`config.mk`:
```
export PLATFORM = asap7
export DESIGN_NAME = ahfp_mult_seq
export DESIGN_NICKNAME = d
export VERILOG_FILES = /design/src/rtl/ahfp_mult_seq.sv
export SDC_FILE = /design/constraint.sdc
export NUM_CORES = 2
export LEC_CHECK = 0
export BUFFER_PORTS_ARGS = -buffer_cell BUFx4_ASAP7_75t_R
export CAP_MARGIN = 20
export CORE_MARGIN = 1
export CORE_UTILIZATION = 58
export CORNER = TC
export DETAILED_ROUTE_END_ITERATION = 8
export PLACE_DENSITY = 0.86
export SYNTH_ARGS = -nofsm -noshare
export SYNTH_HDL_FRONTEND = slang
export SYNTH_SLANG_ARGS = --single-unit
```
`constraint.sdc`:
```
# times in ps, capacitances in fF
create_clock -name clk -period 983 [get_ports clk]
set_input_delay 147.45 -clock clk [delete_from_list [all_inputs] [get_ports clk]]
set_output_delay 147.45 -clock clk [all_outputs]
set_load 1 [all_outputs]
```
`src/rtl/ahfp_mult_seq.sv`:
```
// ahfp_mult_seq: multi-cycle floating-point multiplier with start/done handshake.
// Pipeline of FSM states IDLE->UNPACK->MULT->NORM->ROUND->DONE; five clocks from
// accept to done. Denormals are flushed to zero; results that underflow are flushed.
// Optional feature macro: AHFP_MULT_RNE_EN (round-to-nearest-even; default truncates).
module ahfp_mult_seq #(
  parameter int EXP_W = 8,
  parameter int MAN_W = 23
) (
  input  logic                   clk,
  input  logic                   reset,
  input  logic                   clk_en,
  input  logic                   start,
  input  logic [EXP_W+MAN_W:0]   dataa,
  input  logic [EXP_W+MAN_W:0]   datab,
  output logic [EXP_W+MAN_W:0]   result,
  output logic                   done
);

  localparam int W    = 1 + EXP_W + MAN_W;
  localparam int P_W  = 2 * (MAN_W + 1);
  localparam int XE_W = EXP_W + 2;
  localparam int BIAS = (2 ** (EXP_W - 1)) - 1;
  localparam int EMAX = (2 ** EXP_W) - 1;

  localparam logic [XE_W-1:0] BIAS_X = XE_W'(BIAS);
  localparam logic [XE_W-1:0] EMAX_X = XE_W'(EMAX);
  localparam logic [XE_W-1:0] ONE_X  = XE_W'(1);
  localparam logic [XE_W-1:0] ZERO_X = {XE_W{1'b0}};
  localparam logic [W-1:0]    QNAN   = {1'b0, {EXP_W{1'b1}}, 1'b1, {(MAN_W-1){1'b0}}};

  // Operand class carried from UNPACK to the final packing step
  localparam logic [1:0] CLS_NUM  = 2'd0;
  localparam logic [1:0] CLS_NAN  = 2'd1;
  localparam logic [1:0] CLS_INF  = 2'd2;
  localparam logic [1:0] CLS_ZERO = 2'd3;

  typedef enum logic [2:0] {
    S_IDLE   = 3'd0,
    S_UNPACK = 3'd1,
    S_MULT   = 3'd2,
    S_NORM   = 3'd3,
    S_ROUND  = 3'd4,
    S_DONE   = 3'd5
  } state_t;

  state_t           r_state, w_next;
  logic [W-1:0]     r_a, r_b;
  logic             r_sign;
  logic [1:0]       r_cls;
  logic [EXP_W-1:0] r_ea, r_eb;
  logic [MAN_W:0]   r_ma, r_mb;
  logic [P_W-1:0]   r_prod;
  logic [XE_W-1:0]  r_exp;
  logic [MAN_W:0]   r_man;
  logic             r_g, r_r, r_s;
  logic [W-1:0]     r_result;
  logic             r_done;

  // Field split and classification of the latched operands
  logic [EXP_W-1:0] w_ea, w_eb;
  logic [MAN_W-1:0] w_fa, w_fb;
  logic             w_a_zero, w_b_zero, w_a_inf, w_b_inf, w_a_nan, w_b_nan;
  logic [1:0]       w_cls;

  assign w_ea = r_a[W-2:MAN_W];
  assign w_eb = r_b[W-2:MAN_W];
  assign w_fa = r_a[MAN_W-1:0];
  assign w_fb = r_b[MAN_W-1:0];
  // A zero exponent covers both true zero and denormals, which are flushed
  assign w_a_zero = (w_ea == {EXP_W{1'b0}});
  assign w_b_zero = (w_eb == {EXP_W{1'b0}});
  assign w_a_inf  = (w_ea == {EXP_W{1'b1}}) && (w_fa == {MAN_W{1'b0}});
  assign w_b_inf  = (w_eb == {EXP_W{1'b1}}) && (w_fb == {MAN_W{1'b0}});
  assign w_a_nan  = (w_ea == {EXP_W{1'b1}}) && (w_fa != {MAN_W{1'b0}});
  assign w_b_nan  = (w_eb == {EXP_W{1'b1}}) && (w_fb != {MAN_W{1'b0}});

  // Special-value priority: NaN (incl. inf x zero) over inf over zero
  always_comb begin
    w_cls = CLS_NUM;
    if (w_a_nan || w_b_nan || (w_a_inf && w_b_zero) || (w_b_inf && w_a_zero)) begin
      w_cls = CLS_NAN;
    end else if (w_a_inf || w_b_inf) begin
      w_cls = CLS_INF;
    end else if (w_a_zero || w_b_zero) begin
      w_cls = CLS_ZERO;
    end else begin
      w_cls = CLS_NUM;
    end
  end

  // Rounding increment; truncation build ignores guard/round/sticky entirely
  logic w_inc;
`ifdef AHFP_MULT_RNE_EN
  assign w_inc = r_g & (r_r | r_s | r_man[0]);
`else
  assign w_inc = &{1'b0, r_g, r_r, r_s};
`endif

  logic [MAN_W+1:0] w_sum;
  logic [MAN_W-1:0] w_frac;
  logic [XE_W-1:0]  w_exp_fin;
  logic [W-1:0]     w_res;

  assign w_sum = {1'b0, r_man} + {{(MAN_W+1){1'b0}}, w_inc};

  // Renormalise on mantissa carry-out, then pack the final result
  always_comb begin
    w_frac    = w_sum[MAN_W-1:0];
    w_exp_fin = r_exp;
    w_res     = {W{1'b0}};
    if (w_sum[MAN_W+1]) begin
      w_frac    = w_sum[MAN_W:1];
      w_exp_fin = r_exp + ONE_X;
    end else begin
      w_frac    = w_sum[MAN_W-1:0];
      w_exp_fin = r_exp;
    end
    case (r_cls)
      CLS_NAN:  w_res = QNAN;
      CLS_INF:  w_res = {r_sign, {EXP_W{1'b1}}, {MAN_W{1'b0}}};
      CLS_ZERO: w_res = {r_sign, {(W-1){1'b0}}};
      CLS_NUM: begin
        if ($signed(w_exp_fin) >= $signed(EMAX_X)) begin
          w_res = {r_sign, {EXP_W{1'b1}}, {MAN_W{1'b0}}};
        end else if ($signed(w_exp_fin) <= $signed(ZERO_X)) begin
          w_res = {r_sign, {(W-1){1'b0}}};
        end else begin
          w_res = {r_sign, w_exp_fin[EXP_W-1:0], w_frac};
        end
      end
      default:  w_res = QNAN;
    endcase
  end

  // Next-state logic: fixed walk through the pipeline, accept only in IDLE
  always_comb begin
    w_next = r_state;
    case (r_state)
      S_IDLE:   if (start) w_next = S_UNPACK; else w_next = S_IDLE;
      S_UNPACK: w_next = S_MULT;
      S_MULT:   w_next = S_NORM;
      S_NORM:   w_next = S_ROUND;
      S_ROUND:  w_next = S_DONE;
      S_DONE:   w_next = S_IDLE;
      default:  w_next = S_IDLE;
    endcase
  end

  // State register; clk_en low freezes the sequence
  always_ff @(posedge clk or posedge reset) begin
    if (reset) begin
      r_state <= S_IDLE;
    end else if (clk_en) begin
      r_state <= w_next;
    end
  end

  // Datapath registers, each stage updated on the edge that leaves its state
  always_ff @(posedge clk or posedge reset) begin
    if (reset) begin
      r_a      <= {W{1'b0}};
      r_b      <= {W{1'b0}};
      r_sign   <= 1'b0;
      r_cls    <= CLS_NUM;
      r_ea     <= {EXP_W{1'b0}};
      r_eb     <= {EXP_W{1'b0}};
      r_ma     <= {(MAN_W+1){1'b0}};
      r_mb     <= {(MAN_W+1){1'b0}};
      r_prod   <= {P_W{1'b0}};
      r_exp    <= {XE_W{1'b0}};
      r_man    <= {(MAN_W+1){1'b0}};
      r_g      <= 1'b0;
      r_r      <= 1'b0;
      r_s      <= 1'b0;
      r_result <= {W{1'b0}};
      r_done   <= 1'b0;
    end else if (clk_en) begin
      case (r_state)
        S_IDLE: begin
          if (start) begin
            r_a <= dataa;
            r_b <= datab;
          end
        end
        S_UNPACK: begin
          r_sign <= r_a[W-1] ^ r_b[W-1];
          r_cls  <= w_cls;
          r_ea   <= w_ea;
          r_eb   <= w_eb;
          r_ma   <= {1'b1, w_fa};
          r_mb   <= {1'b1, w_fb};
        end
        S_MULT: begin
          r_prod <= {{(MAN_W+1){1'b0}}, r_ma} * {{(MAN_W+1){1'b0}}, r_mb};
          r_exp  <= {2'b00, r_ea} + {2'b00, r_eb} - BIAS_X;
        end
        S_NORM: begin
          // Product of two [1,2) significands lies in [1,4); MSB set means >= 2
          if (r_prod[P_W-1]) begin
            r_man <= r_prod[P_W-1:MAN_W+1];
            r_g   <= r_prod[MAN_W];
            r_r   <= r_prod[MAN_W-1];
            r_s   <= |r_prod[MAN_W-2:0];
            r_exp <= r_exp + ONE_X;
          end else begin
            r_man <= r_prod[P_W-2:MAN_W];
            r_g   <= r_prod[MAN_W-1];
            r_r   <= r_prod[MAN_W-2];
            r_s   <= |r_prod[MAN_W-3:0];
          end
        end
        S_ROUND: begin
          r_result <= w_res;
          r_done   <= 1'b1;
        end
        S_DONE: begin
          r_done <= 1'b0;
        end
        default: begin
          r_done <= 1'b0;
        end
      endcase
    end
  end

  assign result = r_result;
  assign done   = r_done;

endmodule
```
==> Yosys cells after proc, flatten, opt, wreduce, memory -nomap -nowiden <==
Index checks and enable logic that the tools add are counted.
{ "word_totals": {"regBits": 248, "input_bits": 68, "out_inout_bits": 33, "word_cells": 72} }
{ "classes": {"add_sub_neg": 3, "n_mul": 1, "order_cmp": 2, "eq_ne": 10, "n_mux": 12, "bitwise": 2, "reduce_logical": 28} }
{ "ops": {"columns": ["operator", "count"], "rows": [
  ["32-bit case mux with 4 select lines", 1],
  ["31-bit two-way mux", 2],
  ["24-bit by 24-bit multiplier with 48-bit output", 1],
  ["23-bit logical NOT", 2],
  ["23-bit nonzero test", 2],
  ["23-bit two-way mux", 1],
  ["10-bit case mux with 2 select lines", 1],
  ["8-bit equality test, second input constant", 2],
  ["8-bit logical NOT", 2],
  ["3-bit case mux with 5 select lines", 1],
  ["10-bit by 1-bit adder with 10-bit output, second input constant", 1],
  ["10-bit by 9-bit greater-or-equal comparator with 1-bit output, second input constant", 1],
  ["10-bit by 1-bit less-or-equal comparator with 1-bit output, second input constant", 1],
  ["10-bit two-way mux", 1],
  ["2-bit AND reduction", 5],
  ["9-bit by 7-bit subtractor with 10-bit output, second input constant", 1],
  ["8-bit by 8-bit adder with 9-bit output", 1],
  ["3-bit by 2-bit equality test with 1-bit output, second input constant", 2],
  ["1-bit logical AND", 6],
  ["2-bit two-way mux", 3],
  ["3-bit AND reduction", 2],
  ["1-bit logical OR", 5],
  ["2-bit equality test, second input constant", 2],
  ["4-bit OR reduction", 1],
  ["11 further kinds", 11]
]} }

==> Depth between registers and ports, before layout <==
{ "depth": {"ltp_word": 6, "depth_mapped": 30, "ltp_nobuf": 26} }

==> Least setup slack after synthesis <==
Ideal clock, no wire load.
{ "synth_timing": {"path_type": "register to register", "from": "reg r_ma[0]", "to": "reg r_prod[44]", "setup_time_ps": 19.1, "arrival_ps": 978.0, "required_time_ps": 963.9, "path_slack_ps": -14.1, "path_stages_with_launch": 26, "n_path_buf": 4, "period_less_slack_ps": 997.1, "cell_sequence": "DFFASRHQNx1 > BUFx4f > BUFx2 > BUFx2 > BUFx2 > NOR2x1 > FAx1 > INVx1 > FAx1 > OR3x1 > INVx1 > FAx1 > XOR2x2 > FAx1 > INVx1 > FAx1 > XOR2x2 > AND2x2 > AND5x1 > OA211x2 > AOI211x1 > OA211x2 > OR4x1 > OA21x2 > XOR2x2 > AO21x1"} }
{ "synth_between": {"elab_chain_len": 1} }
{ "synth_rtl": {"columns": ["element", "line", "text"], "rows": [
  ["start, declared", "51", "logic [MAN_W:0] r_ma, r_mb;"],
  ["start signal, assigned", "167", "r_ma <= {(MAN_W+1){1'b0}};"],
  ["start signal, assigned", "190", "r_ma <= {1'b1, w_fa};"],
  ["24-bit by 24-bit multiplier with 48-bit output", "194", "r_prod <= {{(MAN_W+1){1'b0}}, r_ma} * {{(MAN_W+1){1'b0}}, r_mb};"],
  ["end signal, assigned", "169", "r_prod <= {P_W{1'b0}};"],
  ["end signal, assigned", "194", null],
  ["end, declared", "52", "logic [P_W-1:0] r_prod;"]
]} }
Every way passes these cells.
A chain may end at the register's enable or synchronous reset.

==> Worst setup path in the final report <==
{ "layout_timing": {"from": "reg r_mb[3]", "to": "reg r_prod[47]"} }
{ "layout_between": {"elab_chain_len": 1} }
{ "layout_rtl": {"columns": ["element", "line", "text"], "rows": [
  ["start, declared", "51", null],
  ["start signal, assigned", "168", "r_mb <= {(MAN_W+1){1'b0}};"],
  ["start signal, assigned", "191", "r_mb <= {1'b1, w_fb};"],
  ["24-bit by 24-bit multiplier with 48-bit output", "194", null]
]} }
Every way passes these cells.

==> impl_results.md <==
- Synth warn: 1
- DRC viols: 0
- Routed WL per cell: 2.03 um
- Post-synthesis compound-gate area fraction: 11.1%
- Post-layout nets: 4477
- Placed cell count: 4058
- R2R cell count: 26
- Hold Vio Cnt, Final: 0
- Vias per cell: 6.88
- M3 WL: 4.39 mm
- Grt ovf: 0
- Yosys cell types: 41
- Fin Clk Skew: 12.2 ps
- Final setup violation count: 0
- DRT M2 WL: 2.51 mm
- Core Util, Final: 64.1%
- Die Height: 28.9 um
- CTS max path bufs: 3
- Root Buffer: BUFx8
- Rel. slew slack: 18.1%
- Most frequent cells in the layout: INVx1, NOR2x1, FAx1
- Ant. Diodes: 0
- GRT Util Overall: 12.3%
- Hold_buf cts: 0
- Clock latency on the worst-skew pair: 89 ps
- Outcome: finished, final reports clean
- RR Startpoint: r_mb[3]
- Most common cell after layout, fill and taps aside: INVx1
- Buffers on Ports: 100
- Post-synthesis sequential area ratio: 20.3%
- Final WL: 8.51 mm
- Adder-cell share of the synthesized area: 24.6%
- Hold Crit Class: reg -> reg
- Synth Instances: 3592
- Via count: 28.8k
- Core region area: 716 um2
- Largest net degree at the start of global routing: 95
- CTS Sinks: 224
- H-Tree Depth: 1
- Top sig layer: M6
- Worst Max-Slew Pin Slew: 262 ps
- Simple-gate area share of the yosys netlist: 23.6%
- R2R Setup Slk: 7 ps
- Family with the most delay on the worst path: adder cells
- Num CTS Buffers: 14
- Critical Path RT: 1056 ps
- CP Class: reg -> reg
- DP HPWL: 6.77 mm
- Worst hold path startpoint: result[13]
- Flop and latch count out of synthesis: 224
- Crit Path Max Fanout: 26
- Type of origin of the critical path: register
- Main combinational cell family by area after synthesis: adder cells
- Worst reg2reg endpoint: r_prod[47]
- Die X: 28.9 um
- Final Critical Period: 976 ps
- CP max stage cell: DFFASRHQNx1
- GP Congestion: 0.624
- Vias in the first global route: 27.2k
- # Max-Cap Violations: 0
- Drt first pass iters: 5
- Max-slew violation count: 0
- First-pass GRT wire length: 13.6 mm
- F_max: 1020 MHz
- Area Growth Syn to Fin: 9.73%
- Share of cells above drive strength 1: 24.5%
- Routed wire length on M4: 1.48 mm
- Starting Density: 58.5%
- Number of DRC markers after the initial detailed-route iteration: 819
- XOR/XNOR share of the synthesized area: 7.33%
- CP max stage delay: 63 ps
- Worst path bufs/invs: 9
- Fin crit share: 99.3%
- Clk slew on worst S/H paths: 16 ps
- Mean area per synthesized cell: 0.117 um2
- WP data arrival: 1049 ps
- Sink of the worst hold path: result[13]
- ANT nets after route: 0
- CP endpoint kind: register
- Top-level I/O count: 101
- Cell row count: 99
- TritonCTS clock tree: done
- Die ar.: 833 um2
- Hold Path Depth: 1
- Non-filler cells in the finished layout: 4191
- RSZ-0062 raised after global routing: yes
- Synthesized area: 418 um2
worst register-to-register path: stages, from the launching register on:
cell,delay [ps]
DFFASRHQNx1,63
BUFx10,32
NOR2x1,58
FAx1,47
INVx1,20
FAx1,59
INVx1,24
FAx1,43
INVx1,19
FAx1,43
INVx1,19
FAx1,43
INVx1,24
FAx1,44
INVx1,20
FAx1,58
BUFx3,26
XOR2x2,38
AND3x1,31
AND5x1,40
INVx1,9
OA21x2,24
OA21x2,28
OR4x1,46
AND2x4,27
OR5x1,41
OA211x2,38
cells by family (layout without fill, tap and decap cells):
logic type,Yosys count,count (layout)
xor gates and xnor gates,191,191
and+or+nand+nor,1116,1116
AOI/OAI and AO/OA,430,430
other,1,224
buffers and inverters,1110,1238
adders and majority gates,520,520
DFF,224,224
timing repair:
action	4_1_cts	5_1_grt
gates cloned	0	1
resized for setup	0	18
setup endpoints to repair	5	20
setup buffers	13	95
pin swaps	9	97
worst max path at each step:
stage | from | to | slack [ps] | depth (start not counted)
after floorplan | r_ma[23] | r_prod[45] | 0.9 | 29
after global placement | r_ma[23] | r_prod[44] | 2 | 26
after detailed placement | r_ma[10] | r_prod[41] | -8 | 27
after CTS | r_ma[17] | r_prod[41] | -0.01 | 25
after global routing | r_mb[3] | r_prod[47] | -23 | 26
final | r_mb[3] | r_prod[47] | 7 | 26
state kept, by name, indices dropped and copies added, names as in the netlist, 2 cells and up:
register  count
r_state       3
r_man        23
r_eb          8
r_prod       25
r_a          32
r_exp        10
r_ea          8
result       32
r_mb         23
r_b          32
r_cls         2
r_ma         24
Yosys cell counts:
| cell | number | area, um2 |
|---|---|---|
| OR5x1 | 6 | 0.700 |
| MAJx2 | 46 | 6.04 |
| OA211x2 | 14 | 1.63 |
| OR4x1 | 23 | 2.35 |
| AND4x1 | 16 | 1.63 |
| AO32x1 | 2 | 0.233 |
| INVx1 | 901 | 39.4 |
| TIEHIx1 | 1 | 0.0437 |
| AOI22x1 | 4 | 0.583 |
| BUFx4f | 2 | 0.233 |
| FAx1 | 474 | 96.8 |
| AOI211x1 | 3 | 0.525 |
| AND2x4 | 1 | 0.146 |
| AO221x1 | 6 | 0.875 |
| NOR2x2 | 1 | 0.146 |
| OA222x2 | 1 | 0.175 |
| AOI221x1 | 1 | 0.204 |
| DFFASRHQNx1 | 224 | 84.9 |
| XOR2x2 | 80 | 12.8 |
| NOR3x1 | 2 | 0.321 |
| AND3x1 | 33 | 2.89 |
| OAI22x1 | 10 | 1.46 |
| XNOR2x2 | 109 | 17.5 |
| XOR2x1 | 1 | 0.175 |
| OA22x2 | 2 | 0.292 |
| AND2x2 | 96 | 8.40 |
| NOR2x1 | 610 | 53.4 |
| BUFx3 | 1 | 0.0875 |
| OA21x2 | 170 | 17.4 |
| BUFx2 | 204 | 14.9 |
| OAI21x1 | 42 | 4.90 |
| AOI21x1 | 77 | 8.98 |
| XNOR2x1 | 1 | 0.175 |
| OR3x1 | 72 | 6.30 |
| AND5x1 | 8 | 0.933 |
| NAND2x1 | 145 | 12.7 |
| AO31x2 | 1 | 0.233 |
| AO22x1 | 9 | 1.18 |
| BUFx6f | 2 | 0.292 |
| AO21x1 | 88 | 7.70 |
| OR2x2 | 103 | 9.01 |
layout make-up:
| cell class | count | area (um2) |
|---|---|---|
| clock buffer | 22 | 5.19 |
| tie | 224 | 9.80 |
| multi-input combinational | 2257 | 279 |
| inverter | 901 | 39.5 |
| clock inverter | 2 | 0.219 |
| timing repair buffer | 313 | 33.4 |
| tap | 248 | 7.23 |
| sequential | 224 | 84.9 |
| fill | 3178 | 257 |
stage by stage:
stage	TNS [ps]	setup slack (ps)	cell area (um2)	hold slack [ps]
global route	-108	-22.8	459	57.8
global placement	0	2.37	443	56.4
floorplan	0	0.857	428	54.8
finish	0	7.14	459	55.8
detailed placement	-16.3	-7.90	443	56.8
CTS	-0.0137	-0.0137	450	56.3
per-layer routing:
layer,track usage (%),up-vias
M3,25.5,2531
M4,4.17,139
M6,0,0
M1,-,9964
M2,29.4,16207
M5,1.10,2
M7,0,-
Power is not shown: default switching activity piles up to over one toggle a cycle in this logic, so the estimate is an artifact.
